<file path="config.mk">
export PLATFORM = ihp-sg13g2
export DESIGN_NAME = pipe_hazard_ctrl
export DESIGN_NICKNAME = d
export VERILOG_FILES = /design/src/rtl/pipe_pkg.sv /design/src/rtl/pipe_stage_tag.sv /design/src/rtl/pipe_hazard_ctrl.sv
export SDC_FILE = /design/constraint.sdc
export NUM_CORES = 1
export LEC_CHECK = 0
export BUFFER_PORTS_ARGS = -buffer_cell sg13g2_buf_1
export CAP_MARGIN = 20
export CORE_AREA = 17 17 89 121
export DETAILED_ROUTE_END_ITERATION = 8
export DIE_AREA = 0 0 106 138
export GPL_TIMING_DRIVEN = 0
export HOLD_SLACK_MARGIN = 0.05
export PLACE_DENSITY = 0.61
export SYNTH_ARGS = -nofsm -noshare
export SYNTH_HDL_FRONTEND = slang
export SYNTH_HIERARCHICAL = 1
export SYNTH_SLANG_ARGS = --single-unit
</file>
<file path="constraint.sdc">
create_clock -name clk -period 1.2 [get_ports clk]
set_clock_uncertainty 0.1 [all_clocks]
set_input_delay 0.12 -clock clk [delete_from_list [all_inputs] [get_ports clk]]
set_output_delay 0.12 -clock clk [all_outputs]
set_load 0.01 [all_outputs]
</file>
<file path="src/rtl/pipe_pkg.sv">
// Shared pipeline definitions: forward-select codes and the per-stage destination tag.
package pipe_pkg;

    localparam int unsigned TAG_WN_W = 8;

    localparam logic [1:0] FWD_RF  = 2'd0;
    localparam logic [1:0] FWD_EX  = 2'd1;
    localparam logic [1:0] FWD_MEM = 2'd2;
    localparam logic [1:0] FWD_WB  = 2'd3;

    typedef struct packed {
        logic                wreg;
        logic                m2reg;
        logic [TAG_WN_W-1:0] wn;
    } stage_tag_t;

endpackage

</file>
<file path="src/rtl/pipe_stage_tag.sv">
// One shadow destination-tag register with synchronous clear and a load-zero kill.
module pipe_stage_tag
    import pipe_pkg::*;
(
    input  logic       clk,
    input  logic       clr,
    input  logic       kill,
    input  stage_tag_t d,
    output stage_tag_t q
);

    always_ff @(posedge clk) begin
        if (clr || kill) begin
            q <= '0;
        end else begin
            q <= d;
        end
    end

endmodule

</file>
<file path="src/rtl/pipe_hazard_ctrl.sv">
// Hazard/interlock controller: operand forwarding, one-cycle load-use stall, bubble insertion.
// Optional load-use stall counter port enabled by defining HAZ_STALL_CNT_EN.
module pipe_hazard_ctrl
    import pipe_pkg::*;
#(
    parameter int unsigned NREG_W = 5
) (
    input  logic              clk,
    input  logic              clr,
    input  logic [NREG_W-1:0] id_rs,
    input  logic [NREG_W-1:0] id_rt,
    input  logic              id_use_rs,
    input  logic              id_use_rt,
    input  logic              id_wreg,
    input  logic              id_m2reg,
    input  logic [NREG_W-1:0] id_wn,
    input  logic              flush,
    output logic              stall,
    output logic              bubble,
    output logic [1:0]        fwda,
    output logic [1:0]        fwdb
`ifdef HAZ_STALL_CNT_EN
    ,
    output logic [31:0]       stall_cnt
`endif
);

    if (NREG_W > TAG_WN_W) begin : g_width_check
        $error("NREG_W exceeds the tag register-number width");
    end

    stage_tag_t id_tag;
    stage_tag_t ex_tag;
    stage_tag_t mem_tag;
    stage_tag_t wb_tag;
    logic       lu_a;
    logic       lu_b;
    logic       lu;

    // Load in EX feeding this operand: value not available yet, must stall.
    function automatic logic load_hit(input logic [NREG_W-1:0] r, input logic use_r,
                                      input stage_tag_t ex);
        logic [TAG_WN_W-1:0] rx;
        rx = TAG_WN_W'(r);
        return use_r && (r != '0) && ex.wreg && ex.m2reg && (ex.wn == rx);
    endfunction

    // Youngest matching producer wins; a matching load in EX yields regfile (stall covers it).
    function automatic logic [1:0] fwd_sel(input logic [NREG_W-1:0] r, input logic use_r,
                                           input stage_tag_t ex, input stage_tag_t mem,
                                           input stage_tag_t wb);
        logic [TAG_WN_W-1:0] rx;
        logic [1:0]          sel;
        rx  = TAG_WN_W'(r);
        sel = FWD_RF;
        if (use_r && (r != '0)) begin
            if (ex.wreg && (ex.wn == rx)) begin
                sel = ex.m2reg ? FWD_RF : FWD_EX;
            end else if (mem.wreg && (mem.wn == rx)) begin
                sel = FWD_MEM;
            end else if (wb.wreg && (wb.wn == rx)) begin
                sel = FWD_WB;
            end
        end
        return sel;
    endfunction

    always_comb begin
        id_tag       = '0;
        id_tag.wreg  = id_wreg;
        id_tag.m2reg = id_m2reg;
        id_tag.wn    = TAG_WN_W'(id_wn);
    end

    always_comb begin
        lu_a   = load_hit(id_rs, id_use_rs, ex_tag);
        lu_b   = load_hit(id_rt, id_use_rt, ex_tag);
        lu     = lu_a || lu_b;
        stall  = lu && !flush;
        bubble = lu || flush;
        fwda   = fwd_sel(id_rs, id_use_rs, ex_tag, mem_tag, wb_tag);
        fwdb   = fwd_sel(id_rt, id_use_rt, ex_tag, mem_tag, wb_tag);
    end

    pipe_stage_tag u_ex (
        .clk  (clk),
        .clr  (clr),
        .kill (bubble),
        .d    (id_tag),
        .q    (ex_tag)
    );

    pipe_stage_tag u_mem (
        .clk  (clk),
        .clr  (clr),
        .kill (1'b0),
        .d    (ex_tag),
        .q    (mem_tag)
    );

    pipe_stage_tag u_wb (
        .clk  (clk),
        .clr  (clr),
        .kill (1'b0),
        .d    (mem_tag),
        .q    (wb_tag)
    );

`ifdef HAZ_STALL_CNT_EN
    logic [31:0] cnt_q;

    // Saturating count of cycles spent in load-use stall.
    always_ff @(posedge clk) begin
        if (clr) begin
            cnt_q <= '0;
        end else if (stall && (cnt_q != 32'hFFFF_FFFF)) begin
            cnt_q <= cnt_q + 32'd1;
        end
    end

    assign stall_cnt = cnt_q;
`endif

endmodule

</file>
==> results.toml, run 1 <==
[sta]
timing.final.ws_setup_ns = -0.196
setup_tns_ns = -2.17
holdWs_ns = 0.0814
worst_slew_pin_slew_ns = 0.227
finalCritPeriodShare_pct = 116
slew_viol_final = 0
hold_violations = 0
rsz0062_at_grt = "true"
relSlewSlack_pct = 91.0
max_freq_mhz = 716
drv_fanout = 0
finalSetupViolations = 13
layout_min_cycle_time_ns = 1.40

[routing]
first_pass_iters = 4
avgRoutedWirePerCell_um = 18.7
totalWireLength_um = 4010
viasPerCell = 4.48
vias = 958
drtIter0Drc = 21
final_antenna_net_count = 0
drc_errors = 0

[layout]
fill_cells = 469
layout-area-overhead-vs-synth_pct = 28.9
nets = 238
layout-drive-gt1-share_pct = 14.0
antenna_cells = 0

[grt]
grt_use_metal3_pct = 5.55
antenna_found_initial = 0
grtUsagemetal4_pct = 0
use_metal2_pct = 12.4
grt_first_pass_wirelength_um = 6690
grt.busiest_layer = "Metal2"
grt_usage_pct = 4.32
grt_pass1_vias = 1030
grt_overflow = 0
grt_max_degree = 9

[hold_path]
hold-path-endpoint = "u_mem/q[5]$_SDFF_PP0_"
hp-start = "clr"
hold_path.class = "in2reg"
whs_path_depth = 3

[floorplan]
dieHeight_um = 138
io_pins = 28
core_area_mm2 = 0.00730
tapCellCount = 0
die-area_mm2 = 0.0146
row_count = 27
die_w_um = 106
start_util_pct = 34.9

[clock_network]
cts.clk_slew.worst_paths_ns = 0.05
cts_root_buf = "buf_4"
cts-buffers-inserted = 5
cts_sinks = 28
clock_latency_ns = 0.19
cts_buffer_depth = 2
cts_tree = "done"
htreeDepth = 2

[worst_setup_path]
critical_path.max_fanout = 3
critical_path.cell_chain = "xor2_1 -> nor4_2 -> nand3_1 -> buf_2 -> nand3b_1 -> a21oi_1 -> buf_2"
endpoint_kind = "primary output"
cp.required_ns = 0.98
cp-start-kind = "flip-flop"
critical_path_class = "reg2out"
r2r_end = "u_ex/q[8]$_SDFF_PP0_"
crit_arrival_ns = 1.18
rr_worst_depth = 9
slowest_delay_ns = 0.20
r2r_slack_ns = -0.16
crit_slowest_cell = "dfrbpq_2"
critPathMostFrequentCell = "buf_2"
rr_startpoint = "u_ex/q[1]$_SDFF_PP0_"

[synthesis]
yosys_warnings = 6
syn_area_mm2 = 0.00255
syn_area_per_cell_um2 = 18.6
netlist_instances = 137

[placed_design]
dp.final_hpwl_um = 3150
place_congestion = 0.487
portBuffers = 27

[pwr]
p_total_mw = 1.76
ir_drop_uv = 5980
leakagePower_nw = 260
p_per_area_mw_per_mm2 = 535

[run_status]
status = "finished with violations"
violations = "setup timing"

[flow_run]
drv_cap = 0
==> worst max-delay path by stage <==
| stage | startpoint | end | slack (ns) |
|---|---|---|---|
| 2_1_floorplan | u_ex/q[3]$_SDFF_PP0_ | u_ex/q[0]$_SDFF_PP0_ | 0.02 |
| 3_3_place_gp | id_rt[2] | u_ex/q[2]$_SDFF_PP0_ | -0.24 |
| 3_5_place_dp | id_rt[3] | u_ex/q[0]$_SDFF_PP0_ | -0.31 |
| 4_1_cts | u_ex/q[3]$_SDFF_PP0_ | fwda[0] | -0.19 |
| 5_1_grt | u_ex/q[1]$_SDFF_PP0_ | fwda[0] | -0.31 |
| 6_report | u_ex/q[1]$_SDFF_PP0_ | fwdb[0] | -0.20 |
==> sequential cells by signal (all words and copies together), names as in the netlist <==
signal / cells
u_wb/q: 9
u_ex/q: 10
u_mem/q: 9
==> area by class of cell <==
| cell class | instances | area (µm²) | area share (%) |
|---|---|---|---|
| multi-input cells | 96 | 1140 | 34.8 |
| repair buffers | 43 | 406 | 12.4 |
| flip-flops and latches | 28 | 1380 | 41.9 |
| tie cells | 33 | 240 | 7.28 |
| inverters | 9 | 49.0 | 1.49 |
| clock buffers | 5 | 72.6 | 2.21 |
==> through the flow <==
stage	utilization, %	area [µm²]	worst slack [ns]	std cells
3_5_place_dp	40.8	2980	-0.305	196
5_1_grt	45.0	3290	-0.312	214
2_1_floorplan	-	2760	0.0155	166
6_report	45.0	3290	-0.196	214
4_1_cts	44.9	3280	-0.190	214
3_3_place_gp	40.5	2960	-0.245	193
==> power breakdown <==
group	switching [mW]	internal, mW	total [mW]
Clock	0.179	0.154	0.333
Combinational	0.0689	0.0650	0.134
Sequential	0.00912	1.28	1.29
==> layout by cell type, fill, tap and decap left out, types with 4 or more instances in the layout <==
master	count
buf_1	27
nor4_1	6
tielo	5
nand3_1	6
buf_4	5
xor2_1	24
inv_1	9
tiehi	28
a21oi_2	4
nor4_2	5
dlygate4sd3_1	7
or2_1	4
dfrbpq_1	25
and2_1	28
xnor2_1	6
buf_2	8
==> critical path: cells and delay by family, from the launching register on <==
kind                      cells  cell delay [ns]
and+or+nand+nor               3             0.38
buffers and inverters         2             0.21
xor gates and xnor gates      1             0.11
DFF                           1             0.20
AOI/OAI and AO/OA             1             0.07
==> repair_timing <==
action,CTS,global route
setup endpoints to repair,13,13
endpoints found under the hold margin,7,0
setup buffers,6,0
resized for setup,17,2
hold buffers,7,0
pin swaps,17,4
==> metal layers <==
| layer | vias up | wire length (µm) |
|---|---|---|
| Metal2 | 364 | 2580 |
| Metal5 | - | 0 |
| Metal1 | 590 | - |
| Metal3 | 4 | 1410 |
| Metal4 | 0 | 12 |
(Power assumes the default switching activity.)
==> run 2: changes to the inputs <==
PLACE_DENSITY = 0.59   (was 0.61)
clock period = 1.5 ns   (was 1.2 ns; I/O delays follow)
==> run 2 against run 1 <==
Against the previous run: the flow now finishes without violations; via count down 6.3%; cell count down 1.4%; utilization down 1.2 points; routed wire length down 5.0%; die area unchanged; critical path type unchanged; largest cell class unchanged.
==> results.toml, run 2 (synthesis results as in run 1) <==
[run_status]
status = "complete, no violations"

[pwr]
p_total_mw = 1.40
leakagePower_nw = 266
ir_drop_uv = 5170
p_per_area_mw_per_mm2 = 437

[hold_path]
hold-path-endpoint = "u_mem/q[5]$_SDFF_PP0_"
hold_path.class = "in2reg"
hp-start = "clr"
whs_path_depth = 3

[sta]
max_freq_mhz = 697
worst_slew_pin_slew_ns = 0.250
drv_fanout = 0
layout_min_cycle_time_ns = 1.43
hold_violations = 0
finalCritPeriodShare_pct = 95.6
holdWs_ns = 0.109
finalSetupViolations = 0
relSlewSlack_pct = 90.0
slew_viol_final = 0
rsz0062_at_grt = "true"

[routing]
viasPerCell = 4.26
drc_errors = 0
wl_metal3_um = 1380
routed-wl-metal4_um = 21
metal2Wirelength_um = 2400
first_pass_iters = 2
vias = 898
avgRoutedWirePerCell_um = 18.0
totalWireLength_um = 3810
drtIter0Drc = 31
final_antenna_net_count = 0

[worst_setup_path]
slowest_delay_ns = 0.20
cp-start-kind = "flip-flop"
cp_num_buf_inv = 1
cp.required_ns = 1.25
critical_path.max_fanout = 3
cp-startpoint = "u_ex/q[3]$_SDFF_PP0_"
crit_arrival_ns = 1.18
rr_startpoint = "u_ex/q[3]$_SDFF_PP0_"
critical_path.cell_chain = "xor2_1 -> nor4_2 -> nand3_1 -> or2_1 -> nand3b_1 -> buf_2"
r2r_end = "u_ex/q[9]$_SDFF_PP0_"
rr_worst_depth = 8
cp_top_family = "simple AND/OR/NAND/NOR gates"
crit_slowest_cell = "dfrbpq_2"
endpoint_kind = "primary output"
r2r_slack_ns = 0.16
critical_path_class = "reg2out"

[clock_network]
cts_root_buf = "buf_4"
cts-buffers-inserted = 5
cts.clk_slew.worst_paths_ns = 0.05
cts_sinks = 28
cts_tree = "done"
cts_buffer_depth = 2
clock_latency_ns = 0.19
htreeDepth = 2

[layout]
final_cells = 211
antenna_cells = 0
layout-area-overhead-vs-synth_pct = 25.3
final_cell_mix = "buf_1 (30), and2_1 (28), tiehi (28)"
regMostFlops = "u_ex/q"
final_common_cell = "buf_1"
largest_reg_flops = 10
nets = 235
layout-drive-gt1-share_pct = 8.06
reg_top3 = "u_ex/q: 10 flops, u_mem/q: 9 flops, u_wb/q: 9 flops"

[flow_run]
drv_cap = 0

[floorplan]
die_w_um = 106
io_pins = 28
tapCellCount = 0
row_count = 27
core_area_mm2 = 0.00730
die-area_mm2 = 0.0146
start_util_pct = 34.9
dieHeight_um = 138

[grt]
grt_pass1_vias = 939
antenna_found_initial = 0
grt_max_degree = 9
grt_usage_pct = 3.96
grt_overflow = 0
grt_first_pass_wirelength_um = 6060

[placed_design]
dp_cells = 196
portBuffers = 27
place_congestion = 0.487
dp.final_hpwl_um = 3140
[run 2: worst max-delay path by stage]
stage	to	slack, ns	cells past startpoint
final	bubble	0.07	6
after floorplan	u_ex/q[0]$_SDFF_PP0_	0.32	7
after global placement	u_ex/q[1]$_SDFF_PP0_	0.01	8
after CTS	bubble	0.004	6
after global routing	bubble	-0.05	6
after detailed placement	u_ex/q[1]$_SDFF_PP0_	-0.06	9
[run 2: cell type report]
class | count | area, µm²
fill | 457 | 4100
sequential | 28 | 1380
multi-input combinational | 96 | 1100
timing repair buffer | 40 | 359
tie | 33 | 240
clock buffer | 5 | 72.6
inverter | 9 | 49.0
[run 2: report_power, final]
group	total (mW)	internal, mW	switching, mW
Clock	0.264	0.123	0.141
Combinational	0.100	0.0489	0.0510
Sequential	1.03	1.03	0.00699
[run 2: routing by layer]
layer	up-vias	GRT usage, %	share of wire, %
Metal5	-	0	0
Metal4	0	0	0.55
Metal3	4	5.42	36
Metal2	315	11.0	63
Metal1	579	-	-
[run 2: timing repair]
| item | 4_1_cts | 5_1_grt |
|---|---|---|
| pin swaps | 1 | 5 |
| hold buffers | 7 | 0 |
| setup buffers | 1 | 2 |
| endpoints found under the hold margin | 7 | 0 |
| resized for setup | 0 | 5 |
| setup endpoints to repair | 2 | 12 |
[run 2: stage by stage]
stage,worst slack [ns],util [%],cell area (µm²),setup TNS [ns]
finish,0.0661,43.8,3200,0
detailed placement,-0.0563,40.8,2980,-0.379
global route,-0.0453,43.8,3200,-0.152
floorplan,0.315,-,2760,0
global placement,0.0134,40.5,2960,0
CTS,0.00363,43.5,3170,0
[run 2: worst reg2reg max path, stage by stage (launching register included)]
cell and delay (ns):
dfrbpq_2 0.20, xor2_1 0.11, nor4_2 0.16, nand3_1 0.17, or2_1 0.17, nand3b_1 0.08
nor2_2 0.05, buf_2 0.11, and2_1 0.08
==> run 3: changes to the inputs <==
CORE_AREA = 17 17 84 113   (was 17 17 89 121)
CTS_BUF_LIST = sg13g2_buf_4 sg13g2_buf_8 sg13g2_buf_16   (was default)
DIE_AREA = 0 0 101 130   (was 0 0 106 138)
PLACE_DENSITY = 0.67   (was 0.59)
==> run 3 against run 2 <==
Against the previous run: via count increased by 10%; register-to-register slack about the same; critical path depth increased by 1; sequential share of layout area decreased by 0.41 points; combinational power increased by 4%; sequential cell count unchanged; clock power increased by 2%; setup slack got worse by 0.0099 ns; cell count unchanged; highest routed layer unchanged.
==> results.toml, run 3 (synthesis results as in run 1) <==
[sta]
drv_fanout = 0
relSlewSlack_pct = 90.8
rsz0062_at_grt = "true"
hold_violations = 0
finalCritPeriodShare_pct = 96.3
slew_viol_final = 0
layout_min_cycle_time_ns = 1.44
finalSetupViolations = 0
worst_slew_pin_slew_ns = 0.229
max_freq_mhz = 693
holdWs_ns = 0.115

[routing]
drtIter0Drc = 34
wl_metal3_um = 1490
first_pass_iters = 4
routed-wl-metal4_um = 59
viasPerCell = 4.70
totalWireLength_um = 4240
drc_errors = 0
avgRoutedWirePerCell_um = 20.1
vias = 992
final_antenna_net_count = 0
metal2Wirelength_um = 2690

[grt]
grt_overflow = 0
grtUsagemetal4_pct = 0
grt_max_degree = 9
grt_use_metal3_pct = 5.86
grt_first_pass_wirelength_um = 6850
use_metal2_pct = 14.8
grt_usage_pct = 4.84
grt.busiest_layer = "Metal2"
antenna_found_initial = 0
grt_pass1_vias = 1029

[floorplan]
tapCellCount = 0
io_pins = 28
dieHeight_um = 130
die-area_mm2 = 0.0131
core_area_mm2 = 0.00605
start_util_pct = 42.1
die_w_um = 101
row_count = 24

[worst_setup_path]
critical_path_class = "reg2out"
r2r_slack_ns = 0.16
endpoint_kind = "primary output"
critical_path.max_fanout = 3
rr_startpoint = "u_ex/q[2]$_SDFF_PP0_"
cp-start-kind = "flip-flop"
crit_arrival_ns = 1.19
r2r_end = "u_ex/q[4]$_SDFF_PP0_"
rr_worst_depth = 8
cp.required_ns = 1.25

[layout]
layout-area-overhead-vs-synth_pct = 26.5
reg_top3 = "u_ex/q: 10 flops, u_mem/q: 9 flops, u_wb/q: 9 flops"
final_cell_mix = "buf_1 (28), and2_1 (28), tiehi (28)"
layout-drive-gt1-share_pct = 10.4
largest_reg_flops = 10
finalInstanceArea_mm2 = 0.00323
antenna_cells = 0
nets = 235
regMostFlops = "u_ex/q"

[hold_path]
hp-start = "clr"
hold_path.class = "in2reg"
hold-path-endpoint = "u_mem/q[5]$_SDFF_PP0_"
whs_path_depth = 3

[clock_network]
cts_sinks = 28
cts-buffers-inserted = 5
cts_buffer_depth = 2
cts_root_buf = "buf_4"
htreeDepth = 2
cts.clk_slew.worst_paths_ns = 0.05
cts_tree = "done"
clock_latency_ns = 0.20

[pwr]
leakagePower_nw = 188
p_per_area_mw_per_mm2 = 435
ir_drop_uv = 5690

[run_status]
status = "complete, no violations"

[placed_design]
dpl-instance-area_mm2 = 0.00298
place_congestion = 0.489
portBuffers = 27
dp.final_hpwl_um = 3440

[flow_run]
drv_cap = 0
run 3: what timing repair did:
item | in CTS | in global routing
setup buffers | 3 | 0
hold buffers | 7 | 0
pin swaps | 1 | 3
hold endpoints to repair | 7 | 0
setup endpoints to repair | 1 | 10
gates resized for setup | 0 | 9
gates cloned | 0 | 0
run 3: final cells by class:
type,instances,area (µm²)
Timing Repair Buffer,40,363
Tie cell,33,240
Inverter,9,49.0
Multi-Input combinational cell,96,1130
Sequential cell,28,1380
Fill cell,353,2830
Clock buffer,5,72.6
run 3: report_power, final:
| part | internal [mW] | switching (mW) | total (mW) |
|---|---|---|---|
| Sequential | 1.02 | 0.00729 | 1.03 |
| Combinational | 0.0491 | 0.0550 | 0.104 |
| Clock | 0.123 | 0.146 | 0.269 |
run 3: worst max path at each step:
| stage | slack (ns) | cells after the start | to | from |
|---|---|---|---|---|
| 6_report | 0.06 | 7 | fwda[0] | u_ex/q[2]$_SDFF_PP0_ |
| 5_1_grt | -0.03 | 7 | fwdb[0] | u_ex/q[2]$_SDFF_PP0_ |
| 4_1_cts | 0.02 | 6 | fwdb[0] | u_wb/q[4]$_SDFF_PP0_ |
| 3_5_place_dp | -0.06 | 9 | u_ex/q[4]$_SDFF_PP0_ | id_rs[1] |
| 3_3_place_gp | 0.008 | 8 | u_ex/q[2]$_SDFF_PP0_ | id_rt[1] |
| 2_1_floorplan | 0.32 | 7 | u_ex/q[0]$_SDFF_PP0_ | id_rt[1] |
run 3: routing by layer:
layer	up-vias	share of wire [%]
Metal5	-	0
Metal4	0	1.4
Metal3	12	35
Metal2	398	63
Metal1	582	-
run 3: stage by stage:
| stage | cells | power (mW) | worst slack [ns] | util, % | setup TNS [ns] |
|---|---|---|---|---|---|
| 6_report | 211 | 1.41 | 0.0562 | 53.3 | 0 |
| 5_1_grt | 211 | 1.46 | -0.0308 | 53.3 | -0.0905 |
| 4_1_cts | 211 | 1.41 | 0.0156 | 52.7 | 0 |
| 3_5_place_dp | 196 | 1.13 | -0.0557 | 49.2 | -0.366 |
| 3_3_place_gp | 193 | 1.13 | 0.00824 | 48.9 | 0 |
| 2_1_floorplan | 166 | 1.10 | 0.315 | - | 0 |
run 3: worst max-delay path: stages (launching register included):
cell	delay, ns
dfrbpq_1	0.21
xor2_1	0.12
nor4_2	0.14
nand3_1	0.15
buf_2	0.12
or2_1	0.11
a21oi_2	0.06
buf_2	0.09
